### config.mk
export PLATFORM = ihp-sg13g2
export DESIGN_NAME = regfile_wb_queue
export DESIGN_NICKNAME = d
export VERILOG_FILES = /design/src/rtl/regfile_wb_queue.sv
export SDC_FILE = /design/constraint.sdc
export NUM_CORES = 1
export LEC_CHECK = 0
export CAP_MARGIN = 20
export CORE_MARGIN = 22
export CORE_UTILIZATION = 44
export CTS_BUF_LIST = sg13g2_buf_4
export CTS_CLUSTER_DIAMETER = 40
export DETAILED_ROUTE_END_ITERATION = 12
export DONT_BUFFER_PORTS = 1
export HOLD_SLACK_MARGIN = 0.03
export SYNTH_ARGS = -nofsm -noshare
export SYNTH_HDL_FRONTEND = slang
export SYNTH_SLANG_ARGS = --single-unit
### constraint.sdc
create_clock -name clk -period 2.22 [get_ports clk]
set_input_delay 0.111 -clock clk [delete_from_list [all_inputs] [get_ports clk]]
set_output_delay 0.111 -clock clk [all_outputs]
set_load 0.005 [all_outputs]
### src/rtl/regfile_wb_queue.sv
// Write-back queue in front of the register file: accepts up to SRC producer
// writes per cycle into an in-order circular queue, drains up to WRITE entries
// per cycle onto the regfile write ports, and offers a youngest-match bypass
// lookup over the queued entries.
module regfile_wb_queue #(
  parameter int DATA     = 32,
  parameter int ADDR     = 4,
  parameter int SRC      = 2,
  parameter int WRITE    = 1,
  parameter int DEPTH    = 8,
  parameter bit ZERO_REG = 1'b0
) (
  input  logic                              clk,
  input  logic                              reset_,
  input  logic [SRC-1:0]                    req_,
  input  logic [SRC-1:0][ADDR-1:0]          req_addr,
  input  logic [SRC-1:0][DATA-1:0]          req_data,
  output logic [SRC-1:0]                    ack,
  output logic [WRITE-1:0][ADDR-1:0]        waddr,
  output logic [WRITE-1:0]                  we_,
  output logic [WRITE-1:0][DATA-1:0]        wdata,
  input  logic [ADDR-1:0]                   qaddr,
  output logic                              qhit,
  output logic [DATA-1:0]                   qdata,
  output logic [$clog2(DEPTH+1)-1:0]        count,
  output logic                              full
);

  localparam int CW = $clog2(DEPTH + 1);
  localparam int PW = $clog2(DEPTH);

  logic [ADDR-1:0]          e_addr [DEPTH];
  logic [DATA-1:0]          e_data [DEPTH];
  logic [PW-1:0]            head;
  logic [PW-1:0]            tail;
  logic [CW-1:0]            free_slots;
  logic [CW-1:0]            pushes;
  logic [CW-1:0]            pops;
  logic [SRC-1:0]           push_en;
  logic [SRC-1:0][PW-1:0]   push_idx;
  logic [PW-1:0]            rd_idx;
  logic [PW-1:0]            lk_idx;

  // Free space is judged on the registered count only; this cycle's drain
  // is not credited, so acceptance never depends on the write ports.
  assign free_slots = CW'(DEPTH) - count;
  assign pops       = (count < CW'(WRITE)) ? count : CW'(WRITE);
  assign full       = (count == CW'(DEPTH));

  // Rank active requests in source order; lower index claims the older slot
  always_comb begin
    ack      = '0;
    push_en  = '0;
    push_idx = '0;
    pushes   = '0;
    for (int s = 0; s < SRC; s++) begin
      if (!req_[s] && reset_ && !full) begin
        if (ZERO_REG && (req_addr[s] == '0)) begin
          ack[s] = 1'b1;
        end else if (pushes < free_slots) begin
          ack[s]      = 1'b1;
          push_en[s]  = 1'b1;
          push_idx[s] = tail + PW'(pushes);
          pushes      = pushes + CW'(1);
        end
      end
    end
  end

  // Present the oldest min(count, WRITE) entries on the write ports
  always_comb begin
    we_    = '1;
    waddr  = '0;
    wdata  = '0;
    rd_idx = '0;
    for (int j = 0; j < WRITE; j++) begin
      if (CW'(j) < pops) begin
        rd_idx   = head + PW'(j);
        we_[j]   = 1'b0;
        waddr[j] = e_addr[rd_idx];
        wdata[j] = e_data[rd_idx];
      end
    end
  end

  // Bypass lookup: walk oldest to youngest so the last match wins
  always_comb begin
    qhit   = 1'b0;
    qdata  = '0;
    lk_idx = '0;
    for (int i = 0; i < DEPTH; i++) begin
      lk_idx = head + PW'(i);
      if ((CW'(i) < count) && (e_addr[lk_idx] == qaddr)) begin
        qhit  = 1'b1;
        qdata = e_data[lk_idx];
      end
    end
  end

  // Pointer and occupancy update; reset overrides both push and pop
  always_ff @(posedge clk) begin
    if (!reset_) begin
      head  <= '0;
      tail  <= '0;
      count <= '0;
    end else begin
      head  <= head + PW'(pops);
      tail  <= tail + PW'(pushes);
      count <= count + pushes - pops;
    end
  end

  // Entry storage; push_en is already blocked while reset is asserted
  always_ff @(posedge clk) begin
    for (int s = 0; s < SRC; s++) begin
      if (push_en[s]) begin
        e_addr[push_idx[s]] <= req_addr[s];
        e_data[push_idx[s]] <= req_data[s];
      end
    end
  end

endmodule

* Yosys cells after proc, flatten, opt, wreduce, memory -nomap -nowiden *
Memory sizes are Yosys's and may differ from the RTL's. A register that Yosys moved wholly into a read port is not among the register bits.
Index checks and enable logic that the tools add are counted.

word-level totals
  register bits = 10
  memory bits (writable) = 288
  input port bits = 80
  output and inout bits = 77
  word-level logic and storage cells = 93
  memories = 2

operators by class
  add/subtract/negate cells = 14
  $lt $le $gt $ge = 12
  equal/unequal tests = 9
  mux-type cells = 38
  reduce and logical (&&, ||, !) cells = 15

memory list
  memory  depth  bits a word  read ports  clocked after Yosys merged registers in  wr ports  RTL line  RTL
  e_data  8      32           8           1                                        2         33        logic [DATA-1:0] e_data [DEPTH];
  e_addr  8      4            8           1                                        2         32        logic [ADDR-1:0] e_addr [DEPTH];

operator list
  kind                   count
  $mux W32               9
  $eq A4 B4 Y1           8
  $mux W1                19
  $mux W3                6
  $lt A1 B4 Y1 const A   4
  $lt A3 B4 Y1 const A   4
  $mux W4                4
  $add A3 B3 Y3 const B  4
  $logic_and A1 B1 Y1    12
  $add A3 B3 Y3          3
  $lt A2 B4 Y1 const A   2
  $add A3 B2 Y3 const B  2
  $add A4 B1 Y4 const B  1
  $add A4 B4 Y4          1
  $eq A4 B4 Y1 const B   1
  $lt A4 B1 Y1 const B   1
  $lt A4 B4 Y1           1
  $sub A4 B4 Y4          1
  $sub A4 B4 Y4 const A  1
  $add A3 B1 Y3 const B  1
  $logic_not A1 Y1       3

* Longest topological paths before layout *
Gate-level depths: netlist (run 1).
An unclocked memory read counts as a cell.

  depth in word-level cells = 11
  gate-level depth with buffers = 15
  mapped depth without buffers = 9

* Worst setup path after synthesis (run 1) *
OpenSTA, ideal clock, no wires.

  kind = register to output
  from = register head[1]
  to = output port qdata[1]
  data arrival time = 1,701 ps
  data required time = 2,109 ps
  path slack = 408 ps
  cell stages (with the launch flop) = 14
  buffers on the path = 6
  cells stage by stage = dfrbpq_1 > buf_16 > buf_16 > buf_16 > buf_8 > mux4_1 > xor2_1 > nor2_1 > a22oi_1 > nor3_2 > buf_16 > buf_2 > mux2_1 > a221oi_1

on the way
  cells in the longest elaborated chain, start to end = 11

RTL lines
  element                   RTL line  RTL
  start: declaration        34        logic [PW-1:0] head;
  start signal: assignment  107       head <= head + PW'(pops);
  $add A3 B1 Y3             92        lk_idx = head + PW'(i);
  $mem_v2 Z8 W4             --
  $eq A4 B4 Y1              93        if ((CW'(i) < count) && (e_addr[lk_idx] == qaddr)) begin
  $logic_and A1 B1 Y1       93
  $mux W32 (6 in series)    93
  $mux W32 *                93
  end: declaration          24        output logic [DATA-1:0] qdata,

Mark *: on every way between the ends. The rest lies on a longest branch, timed or not.

* Worst setup path in the final report (run 1) *
  from = register head[2]
  to = output port qdata[27]

The elaborated chain is that of the path after synthesis.

==> results.txt, run 1 <==
The transition at the pin with the smallest max-transition slack is 0.577 ns, and the total of flip-flops plus latches after synthesis is 298. The tree is rooted in a sg13g2_buf_4. Ratio of final minimum period to clock period: 1.30.

The worst-case headroom to the max-slew limit came out at 0.770. The number of vias in the routed layout was 25,300. After technology mapping, the gate count stands at 3,118. The clock buffer count from CTS is 90, and the max-capacitance violation count is 0. The run gives -0.665 ns as the minimum setup slack in the final design. Buffers placed on the I/O ports in this run total 0. The final layout contains 3,701 nets. The run gives 0.285 as the proportion of synthesized chip area in sequential cells. The die boundary width is 385 microns, and the initial core utilization is 0.442.

The initialized floorplan defines 90 standard-cell rows. The HPWL after detailed placement is 104,000 microns. The die covers 148,000 sq um. The area of the mapped netlist is 51,200 sq um, and the count of placed standard cells including taps is 3,359.

TritonCTS built the clock tree. After synthesis, the netlist uses 42 different library cells. Hold violation total from the final report: 0. The number of max-fanout violations in the final report is 1, and the setup total negative slack is -18.26 ns.

The finished layout holds 3,681 standard cells, fillers aside. The share of cells above drive strength 1 was 0.144. The master of the slowest instance on the critical path is sg13g2_a221oi_1. In the synthesized netlist the dominant register cell turns out to be sg13g2_dfrbpq_1. Dividing the synthesized area by the synthesized cell count gives 16.4 sq um. The core region is 116,000 sq um. The tools report the startpoint type of the worst setup path as a flip-flop. For this run the aggregate overflow at the end of global routing stands at 0.

After synthesis, the cell types taking the most area are sg13g2_dfrbpq_1 29%, sg13g2_mux4_1 21%, sg13g2_nand2_1 9.2%. Data on the critical path is required at its endpoint by 2.11 ns. The final critical path time including I/O delays and setup is 2.89 ns.

The logs give 0.52 ns for the clock latency reported for the late side of the worst-skew pair and 0 for the tap cell count. After detailed routing, the number of remaining DRC violations is 0. The top cell type's share of synthesized area is 0.285. The first global-routing pass estimated 195,000 microns of wire. The number of antenna violations at the first check in global routing is 1, and the leakage dissipation is 4000 nW. After clock tree synthesis, the clock-pin slew on the worst setup and hold paths is 0.05 ns. The count of antenna-violating nets left after detailed routing came out at 0. For the number of levels in the clock H-tree, the log shows 4. The final reports fail on max-fanout violations, negative setup slack. Critical setup path kind: reg2out. The number of violations reported at the end of detailed-routing iteration 0 was 1,810. Along the worst path, the maximum fanout reaches 7. Between clock sinks in the finished design, the worst skew comes to 0.0229 ns. The overall die height came out at 385 microns. In this run the worst hold path is classified as in2reg. STA puts the critical path data arrival time at 2.77 ns. The run gives 18.6 mV as the peak supply drop.

Traced cell by cell, the critical path runs through buf_8, buf_16, buf_1, buf_1, mux2_1, mux4_1, xnor2_1, and4_1, nand2b_2, buf_8, buf_16, o21ai_1, a221oi_1, buf_2, buf_2. Setup violations remaining at the end of the flow were counted as 34. The run gives 17 as the largest net degree at the start of global routing. The final count of pins violating max slew came out at 0.

Overall power consumption: 30.1 mW. The number of synthesis warnings was 1. Setup repair after global routing could not meet its margin everywhere.

After detailed routing, the average wire length per cell comes to 36.9 microns. The total power per unit cell area came out at 523 nW/um^2. The tools report the total I/O pin count as 157. On the worst path, the slowest cell contributes a delay of 0.34 ns.

The via count of the first global-routing pass was 24,500; the mean number of vias per cell was 6.88. sg13g2_dfrbpq_1 takes more of the synthesized area than any other cell. The count of buffering cells on the critical path with inverters included is 8, and the placer's final routability congestion estimate is 0.513. The flow ran to the end, but the final reports show violations. The clock sink total was 298; the layout-stage area growth over the synthesis result was 12.3%. The overall routing resource usage was 0.116; the routed wire length was 136,000 microns. The run gives 3 as the number of buffers between clock root and the deepest sink. STA classifies the critical path endpoint as an output port.

The top cell family by delay on the critical path is buffers and inverters. Before antenna repair, the detailed router went through 5 iterations. Static timing analysis puts the maximum clock frequency at 0.347 GHz. Final hold analysis gives a worst-case slack of 0.0947 ns.
## per-layer routing
metal,track usage,wire (microns),vias up
Metal4,0.00383,7000,24
Metal1,-,-,12300
Metal5,0.000640,270,-
Metal2,0.276,66600,12000
Metal3,0.191,62100,969
## sequential cells by signal, summed over array words and instances, names as in the netlist
signal,flops
count,4
e_addr,32
head,3
e_data,256
tail,3
## synth_stat cells (all sizes together), types with 2 or more instances
master       count
a21o             2
a21oi          146
a221oi          38
a22oi          260
and2            74
buf            640
dfrbpq         298
dlygate4sd2      4
inv             12
mux2           235
mux4           282
nand2          648
nand2b         101
nand3           41
nand3b           4
nand4           37
nor2            67
nor2b            9
nor3            19
o21ai          139
or2              6
xnor2           39
xor2            11
## layout make-up
type	instances	area (sq um)
Tie cell	298	2160
Sequential cell	298	14600
Multi-Input combinational cell	2163	30000
Clock buffer	97	1410
Clock inverter	53	446
Antenna cell	2	10.9
Inverter	12	81.6
Fill cell	6625	58400
Timing Repair Buffer	758	8740
## cell families after synthesis
logic type | Yosys count | share of synthesized area
DFF | 298 | 0.285
other | 1 | 0.000142
buffers and inverters | 656 | 0.130
muxes | 517 | 0.294
AOI/OAI and AO/OA | 585 | 0.120
and+or+nand+nor | 1011 | 0.156
xor gates and xnor gates | 50 | 0.0142
## worst reg2reg max path: stages (launching register included)
cell                  delay [ns]
sg13g2_dfrbpq_1             0.22
sg13g2_nor2_2               0.08
sg13g2_a21oi_1              0.12
sg13g2_nand2_2              0.14
sg13g2_buf_1                0.15
sg13g2_nor4_1               0.19
sg13g2_buf_1                0.37
sg13g2_buf_1                0.17
sg13g2_a22oi_1              0.07
sg13g2_dlygate4sd3_1        0.41
sg13g2_nand2_1              0.04
## cells in the final DEF (no fill, tap or decap), types with 18 or more instances in the layout
cell                    n
sg13g2_nand2b_1       100
sg13g2_and2_1          72
sg13g2_mux4_1         282
sg13g2_buf_8           68
sg13g2_inv_2           18
sg13g2_o21ai_1        139
sg13g2_dlygate4sd3_1  104
sg13g2_tiehi          298
sg13g2_mux2_1         198
sg13g2_xnor2_1         39
sg13g2_buf_1          361
sg13g2_buf_2          168
sg13g2_a221oi_1        38
sg13g2_a21oi_2         32
sg13g2_nor2_1          60
sg13g2_mux2_2          37
sg13g2_buf_4          139
sg13g2_nand2_1        645
sg13g2_inv_4           26
sg13g2_a21oi_1        114
sg13g2_nand4_1         37
sg13g2_inv_1           21
sg13g2_a22oi_1        260
sg13g2_dfrbpq_1       295
sg13g2_nand3_1         41
## repair_timing
item / in CTS / in global routing
setup buffers: 59 / 17
hold buffers: 98 / 6
endpoints found under the hold margin: 298 / 7
setup endpoints to repair: 92 / 86
gates resized for setup: 79 / 61
pin swaps: 49 / 19
## per-stage QoR
stage	utilization	setup WS [ns]	area (sq um)
6_report	0.496	-0.665	57500
4_1_cts	0.492	-0.578	57000
3_5_place_dp	0.453	-0.332	52600
3_3_place_gp	0.453	-0.198	52500
5_1_grt	0.496	-0.846	57500
2_1_floorplan	-	0.408	53400
## worst paths after layout
kind | end | slack [ns] | cells past startpoint | startpoint
setup / recovery | qdata[27] | -0.67 | 15 | head[2]
hold / removal | e_data[4][6] | 0.09 | 3 | req_data[38]
setup reg to reg | e_data[0][27] | 0.15 | 10 | count[1]
hold reg to reg | e_addr[5][0] | 0.33 | 2 | e_addr[5][0]
## report_power, final
group          total, mW  internal, mW  switching [mW]
clock network       3.50          1.75            1.75
logic               15.8          9.13            6.69
registers           10.8          9.36            1.41
total               30.1          20.2            9.84
Power figures use the tool's default switching activity.
==> run 2, diff against run 1 <==
- BUFFER_PORTS_ARGS: not set -> -buffer_cell sg13g2_buf_2
- DONT_BUFFER_PORTS: 1 -> not set
==> run 2 against run 1 <==
Against the previous run:
- the run still ends with max-fanout violations, negative setup slack unresolved
- worst hold slack gained 0.12 ns
- die area is the same
- fmax grew 0.30%
- via count shrank 0.24%
- critical endpoint is now qdata[14]
- power shrank 0.94%
- final cell count grew 0.81%
==> results.txt, run 2 (synthesized netlist as in run 1, its figures left out) <==
The top cell types in the final layout, fill and taps aside, are 646 x sg13g2_nand2_1, 307 x sg13g2_buf_2, 298 x sg13g2_tiehi. The count of buffering cells on the critical path with inverters included is 6 (-2), and the ratio of final minimum period to clock period is 1.30 (-0.00394). For the clock sink total, the log shows 298 (unchanged). The tools report the startpoint type of the worst setup path as a flip-flop.

The clock transition at the register clock pins on the worst setup and hold paths after CTS is 0.05 ns (about the same). The routed wire length is 132,000 microns (-2.8%), and the initial core utilization is 0.442 (unchanged). The worst-case headroom to the max-slew limit is 0.780 (+0.0104). The die boundary width was 385 microns (unchanged); the first-pass GRT wire length was 193,000 microns (-1.3%). The depth of the worst hold-timing path was 4 (+1).

The tools report the largest net degree at the start of global routing as 17 (unchanged). The depth of the worst register-to-register path is 10 (unchanged). The overall routing resource usage is 0.113 (-0.00280). The peak supply drop is 9.39 mV (-50%).

The worst hold path begins at req_data[23]. The layout-stage area growth over the synthesis result works out to 12.3% (about the same). For the clock latency reported for the late side of the worst-skew pair, the log shows 0.53 ns (about the same).

The run finished, with violations left. Clock buffer count from CTS: 87 (-3.3%). The run gives 157 (unchanged) as the total I/O pin count.

Setup repair after global routing could not meet its margin everywhere. The number of violations reported at the end of detailed-routing iteration 0 was 1,760 (-2.8%). The setup violation total in the final timing report is 33 (-2.9%). For the overall power consumption, the log shows 29.8 mW (-0.94%). The final reports fail on max-fanout violations, negative setup slack.

The logs give 7 (+2) for the first-pass iteration count of the detailed router and 102,000 microns (-1.5%) for the detailed-placement wirelength estimate. The transition at the pin with the smallest max-transition slack came out at 0.551 ns (-0.0261 ns). For the core area, the log shows 116,000 sq um (unchanged).

The tools report the number of vias in the routed layout as 25,300 (-0.24%). The overall die height was 385 microns (unchanged). The maximum cell stage delay along the critical path is 0.30 ns (-0.04 ns). The number of max-fanout violations in the final report came out at 1 (unchanged). The tools report the launching point of the worst reg2reg path as count[3]. The library cell appearing most often on the critical path is sg13g2_buf_8. Mean number of vias per cell: 6.81 (-1.0%).

The max-capacitance violation count is 0 (unchanged). The upper clock frequency limit was 0.348 GHz (+0.30%); the number of core rows was 90 (unchanged). The DRC violation count after routing was 0 (unchanged).

The critical path goes through buf_8, buf_1, mux2_2, xnor2_1, mux2_1, nand3_1, a221oi_1, buf_2, nor3_2, and2_2, buf_8, a221oi_1, buf_2, buf_8. The run gives 60,400 microns (-2.6%) as the Metal3 wire length. For the via count of the first global-routing pass, the log shows 25,300 (+3.1%).

The cell family contributing the most delay on the critical path is buffers and inverters. Total power per unit cell area: 518 nW/um^2 (-0.94%). The number of input and output port buffers inserted works out to 156 (+156). For the final antenna diode count, the log shows 0 (-2).

Metal2 wire length: 64,600 microns (-3.0%). The path class of the tightest hold or removal check is in2reg. For the utilization of the core after routing, the log shows 0.496 (about the same).

The tools report the endpoint type of the worst setup path as an output port. Count of antenna-violating nets left after detailed routing: 0 (unchanged). The minimum setup slack in the final design is -0.657 ns (+0.00875 ns).

TritonCTS built the clock tree. The share of cells above drive strength 1 was 0.175 (+0.0311); the leakage dissipation was 3990 nW (-0.47%). The logs give 0 (unchanged) for the hold violation total from the final report and 3,738 (+1.0%) for the post-layout net count. The tools report the terminating pin of the worst hold path as e_data[0][23].

Leaving out fill and tap cells, the most frequent cell in the layout is sg13g2_nand2_1. The critical path data required time was 2.11 ns (about the same). Master cell of the clock root buffer: sg13g2_buf_4. The tools report the arrival time of the worst setup path as 2.77 ns (about the same). The run gives 0 (-1) as the number of antenna violations at the first check in global routing. Placer's final routability congestion estimate: 0.521 (+1.6%). The worst reg-to-reg setup slack was 0.08 ns (-0.07 ns); the setup skew after layout was 0.0306 ns (+0.00769 ns).

The average routed wire per standard cell was 35.6 microns (-3.6%). The endpoint identified for the worst register-to-register timing path is e_data[6][16]. The number of buffers between clock root and the deepest sink was 3 (unchanged); the number of flip-flops in the largest register was 256 (unchanged). The final critical path time including I/O delays and setup came out at 2.88 ns (-0.00875 ns). On the critical path, the stage with the largest delay is an instance of sg13g2_a221oi_1. The final count of pins violating max slew is 0 (unchanged), and the aggregate global routing overflow is 0 (unchanged). The highest fanout seen on the critical path works out to 8 (+1). The area enclosed by the die boundary is 148,000 sq um (unchanged), and the tap cell count is 0 (unchanged). The run gives 4 (unchanged) as the number of levels in the clock H-tree. The critical path in this run is classified as reg2out.

The total length of routed Metal4 wires is 6690 microns (-4.5%).
## run 2: cell types whose count changed in the layout (fill, tap and decap cells not counted), sizes merged
cell | previous run | this run
buf | 751 | 807
antennanp | 2 | 0
inv | 65 | 57
dlygate4sd3 | 104 | 88
## run 2: tightest hold or removal path, stage by stage
cell and delay, ns:
sg13g2_dlygate4sd3_1 0.35, sg13g2_buf_2 0.12, sg13g2_a22oi_1 0.07, sg13g2_nand2_1 0.03
## run 2: how the worst max path moves through the flow
stage	slack, ns	startpoint	to	depth (start not counted)
final	-0.66	head[1]	qdata[14]	14
after global routing	-0.86	head[1]	qdata[22]	14
after CTS	-0.67	head[1]	qdata[0]	14
after detailed placement	-0.24	head[0]	qdata[22]	12
after global placement	-0.20	head[1]	qdata[15]	14
after floorplan	0.41	head[1]	qdata[1]	13
## run 2: power by group
part | total [mW] | internal [mW] | switching [mW]
Clock | 3.38 | 1.72 | 1.66
Combinational | 15.7 | 9.16 | 6.55
Sequential | 10.7 | 9.36 | 1.34
Total | 29.8 | 20.2 | 9.56
## run 2: cell type report
cell class | instances | area, sq um
clock buffer | 97 | 1410
clock inverter | 45 | 361
inverter | 12 | 81.6
multi-input combinational | 2163 | 30000
fill | 6717 | 58400
timing repair buffer | 798 | 8880
tie | 298 | 2160
sequential | 298 | 14600
## run 2: routing by layer
layer,part of all wire,up-vias,GRT usage
Metal5,0.0025,-,0.000846
Metal4,0.051,26,0.00477
Metal1,-,12400,-
Metal3,0.46,893,0.187
Metal2,0.49,12000,0.266
## run 2: repair_timing
item                       CTS  global route
hold endpoints to repair   297             0
setup endpoints to repair   62            89
hold buffers                88             0
gates resized for setup     71            61
pin swaps                   21            22
setup buffers               16            12
## run 2: metrics by stage
stage	setup WS, ns	hold slack [ns]	instances	instance area [sq um]	TNS (ns)
after CTS	-0.673	0.165	3701	57100	-17.84
after global routing	-0.864	0.138	3711	57500	-25.63
after global placement	-0.205	0.305	3457	53400	-2.52
final	-0.657	0.212	3711	57500	-17.61
after floorplan	0.408	0.265	3415	53400	0
after detailed placement	-0.235	0.307	3457	53400	-3.26
==> run 3, diff against run 2 <==
- ABC_AREA: not set -> 1
- CELL_PAD_IN_SITES_DETAIL_PLACEMENT: not set -> 0
- CELL_PAD_IN_SITES_GLOBAL_PLACEMENT: not set -> 1
- GPL_TIMING_DRIVEN: not set -> 0
- PLACE_DENSITY_LB_ADDON: not set -> 0.1
==> run 3 against run 2 <==
Against the previous run:
- the flow still finishes with violations (max-fanout violations, negative setup slack)
- non-clock buffer count is 420 higher
- core utilization rose by 8.4 points
- setup slack lost 0.089 ns
- fmax decreased by 3.0%
- clock power increased by 5%
- design area rose by 15%
- final cell count rose by 51%
- largest cell class unchanged
- largest power group unchanged
==> results.txt, run 3 <==
The worst reg-to-reg setup slack came out at 0.10 ns (+0.02 ns). Setup repair after global routing could not meet its margin everywhere. The placer's final routability congestion estimate came out at 0.561 (+7.7%). The run gives 17 (unchanged) as the largest net degree at the start of global routing.

The total of flip-flops plus latches after synthesis is 298 (unchanged), and the number of input and output port buffers inserted is 79 (-49%). The cell that appears most often on the critical path is sg13g2_buf_1. The number of distinct standard cells referenced by the synthesized netlist was 34 (-19%); the number of max-fanout violations in the final report was 1 (unchanged).

The run gives 222,000 microns (+68%) as the routed wire length. The library cell used most frequently in the layout, excluding fill and tap cells, is sg13g2_o21ai_1. Setup violation total in the final timing report: 66 (+100%).

The peak supply drop was 46.2 mV (+390%); the overall routing resource usage was 0.188 (+0.0756). For the first-pass iteration count of the detailed router, the log shows 5 (-2). The clock buffer count from CTS is 93 (+6.9%), and the total power per unit cell area is 646 nW/um^2 (+25%).

STA classifies the critical path startpoint as a flip-flop. Final antenna diode count: 0 (unchanged). In the synthesized netlist the dominant register cell turns out to be sg13g2_dfrbpq_1. The final reports fail on max-fanout violations, negative setup slack. The final critical path time including I/O delays and setup works out to 2.97 ns (+0.0890 ns). The mean area per synthesized cell was 11.6 sq um (-29%); the total I/O pin count was 157 (unchanged).

The tools report the detailed-placement wirelength estimate as 180,000 microns (+76%). The clock latency reported for the late side of the worst-skew pair was 0.54 ns (about the same). sg13g2_o21ai_1 is the most common cell in the netlist. For the first-pass GRT wire length, the log shows 298,000 microns (+55%). The top cell type's share of synthesized area came out at 0.286 (+0.00121). The root buffer cell chosen for the clock tree is sg13g2_buf_4. The number of vias in the routed layout is 36,900 (+46%). Tap cell count: 0 (unchanged). The initial core utilization is 0.445 (+0.00371), and the overall die height is 384 microns (-0.19%). Leaving out fill and tap cells, the most frequent cells in the layout are 994 x sg13g2_o21ai_1, 915 x sg13g2_nand2_1, 468 x sg13g2_buf_1.

The tools report the number of buffers between clock root and the deepest sink as 3 (unchanged). The path with the worst hold slack has its endpoint at tail[1]. The depth of the worst hold-timing path works out to 9 (+5).

For the Metal2 wire length, the log shows 86,100 microns (+33%). The count of buffering cells on the critical path with inverters included came out at 26 (+20). The internal power was 22.8 mW (+12%). The area enclosed by the die boundary came out at 148,000 sq um (-0.37%).

The critical path data required time came out at 2.11 ns (about the same). The transition at the pin with the smallest max-transition slack came out at 0.368 ns (-0.184 ns). The largest individual stage delay along the critical path comes from the cell sg13g2_dfrbpq_2. Arrival time of the worst setup path: 2.85 ns (+0.08 ns). In this run the worst hold path is classified as in2reg. The commonest cells after synthesis are 994 x sg13g2_o21ai_1, 979 x sg13g2_nand2_1, 376 x sg13g2_inv_1, 298 x sg13g2_dfrbpq_1, 288 x sg13g2_a22oi_1. The run gives -0.746 ns (-0.0890 ns) as the minimum setup slack in the final design. The number of antenna violations at the first check in global routing came out at 1 (+1). The worst slack on hold paths is 0.128 ns (-0.0847 ns). The run gives 20.1 mW (+110%) as the net switching power. The tools report the number of violations reported at the end of detailed-routing iteration 0 as 3,836 (+120%). For the relative contribution of combinational cells to total power, the log shows 0.696 (+0.169).

The endpoint type of the worst setup path is an output port. The die boundary width works out to 384 microns (-0.19%). The run gives 0.286 (+0.00121) as the proportion of synthesized chip area in sequential cells. The largest area contributor in the synthesized netlist is sg13g2_dfrbpq_1. The maximum cell stage delay along the critical path was 0.20 ns (-0.10 ns); the count of antenna-violating nets left after detailed routing was 0 (unchanged).

The depth of the worst register-to-register path is 19 (+9). The leakage dissipation is 3450 nW (-13%). The max-capacitance violation count is 0 (unchanged), and the number of core rows is 89 (-1.1%). Net switching share of the total power: 0.469 (+0.148). Core area: 114,000 sq um (-1.3%). The share of cells above drive strength 1 was 0.220 (+0.0449); the number of levels in the clock H-tree was 4 (unchanged). The final count of pins violating max slew came out at 0 (unchanged). Critical setup path kind: reg2out. The setup total negative slack is -32.99 ns (-15.38 ns). For the clock sink total, the log shows 298 (unchanged). Ratio of final minimum period to clock period: 1.34 (+0.0401).

The flow ran to the end, but the final reports show violations. Worst-case headroom to the max-slew limit: 0.853 (+0.0732). The worst register-to-register path ends at e_data[3][28]. DRC violation count after routing: 0 (unchanged). The tools report the part of the power in the clock network as 0.083 (-0.030). The average routed wire per standard cell came out at 39.5 microns (+11%). The tools report the area of the mapped netlist as 51,000 sq um (-0.42%). From synthesis to final layout, the design area changed by 30.1%. By area the synthesized netlist is led by sg13g2_dfrbpq_1 29%, sg13g2_o21ai_1 18%, sg13g2_nand2_1 14%.

The post-synthesis cell count is 4,387 (+41%), and the Metal3 wire length is 102,000 microns (+69%). The part of the power in registers is 0.221 (-0.138). The clock transition at the register clock pins on the worst setup and hold paths after CTS is 0.03 ns (-0.02 ns). TritonCTS built the clock tree. The worst register-to-register path begins at count[3]. The tools report the hold violation total from the final report as 0 (unchanged). The mean number of vias per cell was 6.57 (-3.5%). Via count of the first global-routing pass: 33,600 (+33%). The worst setup path startpoint is head[0]. The highest fanout seen on the critical path is 8 (unchanged), and the post-layout net count is 5,638 (+51%). The setup skew after layout is 0.0259 ns (-0.00471 ns). For the number of synthesis warnings, the log shows 1 (unchanged).

The tools report the upper clock frequency limit as 0.337 GHz (-3.0%). On the critical path the largest part of the delay comes from buffers and inverters. The source of the worst hold timing path was req_[1]. The number of flip-flops in the largest register came out at 256 (unchanged). The aggregate global routing overflow came out at 0 (unchanged). Total length of routed Metal4 wires: 30,200 microns (+350%). Final standard cell area without fillers: 66,400 sq um (+15%).

Placed standard-cell area: 56,400 sq um (+5.6%).
==> run 3: changes by cell type in the layout (fill, tap and decap cells not counted), moves of 63 or more <==
cell	delta
sg13g2_buf_8	+77
sg13g2_nor2_1	+154
sg13g2_mux4_1	-282
sg13g2_nand2_2	+282
sg13g2_buf_4	+115
sg13g2_buf_1	+189
sg13g2_mux2_1	-197
sg13g2_o21ai_1	+855
sg13g2_nand2_1	+269
sg13g2_buf_16	+63
sg13g2_inv_1	+366
==> run 3: worst min-delay path, cell delays in order <==
cell	delay (ns)
sg13g2_buf_2	0.05
sg13g2_inv_1	0.04
sg13g2_nand4_1	0.05
sg13g2_buf_4	0.11
sg13g2_inv_4	0.03
sg13g2_o21ai_1	0.06
sg13g2_inv_2	0.04
sg13g2_o21ai_1	0.08
sg13g2_nor2b_1	0.04
==> run 3: logic make-up (layout without fill, tap and decap cells) <==
| logic type | Yosys count | in the layout | synth area share |
|---|---|---|---|
| AOI/OAI and AO/OA | 1442 | 1442 | 0.270 |
| xor gates and xnor gates | 26 | 26 | 0.00740 |
| buffers and inverters | 830 | 1760 | 0.151 |
| DFF | 298 | 298 | 0.286 |
| muxes | 1 | 1 | 0.000356 |
| other | 1 | 298 | 0.000142 |
| and+or+nand+nor | 1789 | 1789 | 0.285 |
==> run 3: layout make-up <==
type	instances	area, sq um
Sequential cell	298	14600
Inverter	391	2230
Clock buffer	97	1410
Multi-Input combinational cell	3258	29200
Buffer	437	6110
Timing Repair Buffer	781	10200
Tie cell	298	2160
Clock inverter	54	432
Fill cell	6760	48100
==> run 3: worst max path at each step <==
stage	end	slack [ns]	depth (start not counted)
floorplan	qdata[12]	0.47	21
global placement	qdata[12]	-0.22	21
detailed placement	qdata[12]	-1.71	26
CTS	qdata[13]	-0.72	26
global route	waddr[3]	-1.0	30
finish	waddr[3]	-0.75	30
==> run 3: repair_timing <==
action                                  4_1_cts  5_1_grt
endpoints found under the setup margin      340      300
setup buffers                               208       93
pin swaps                                   185      131
resized for setup                           606      251
endpoints found under the hold margin       298        2
hold buffers                                 78        1
==> run 3: per-layer routing <==
metal	share of wire	global-route usage	vias to the layer above
Metal5	0.014	0.00535	-
Metal4	0.14	0.0431	205
Metal3	0.46	0.320	2808
Metal2	0.39	0.395	17100
Metal1	-	-	16700
==> run 3: power groups by stage <==
stage | Sequential, mW | Combinational, mW | Clock [mW]
after floorplan | 9.34 | 14.9 | 0
after global placement | 9.50 | 22.3 | 0
after detailed placement | 9.52 | 23.7 | 0
after CTS | 9.45 | 27.5 | 3.48
after global routing | 9.56 | 31.4 | 3.78
final | 9.47 | 29.9 | 3.55
==> run 3: per-stage QoR <==
| step | cells | utilization | power, mW | worst slack, ns |
|---|---|---|---|---|
| finish | 5614 | 0.580 | 42.9 | -0.746 |
| global route | 5614 | 0.580 | 44.8 | -0.996 |
| detailed placement | 5112 | 0.493 | 33.2 | -1.71 |
| global placement | 4763 | 0.471 | 31.8 | -0.224 |
| CTS | 5546 | 0.565 | 40.4 | -0.718 |
| floorplan | 4684 | - | 24.2 | 0.469 |
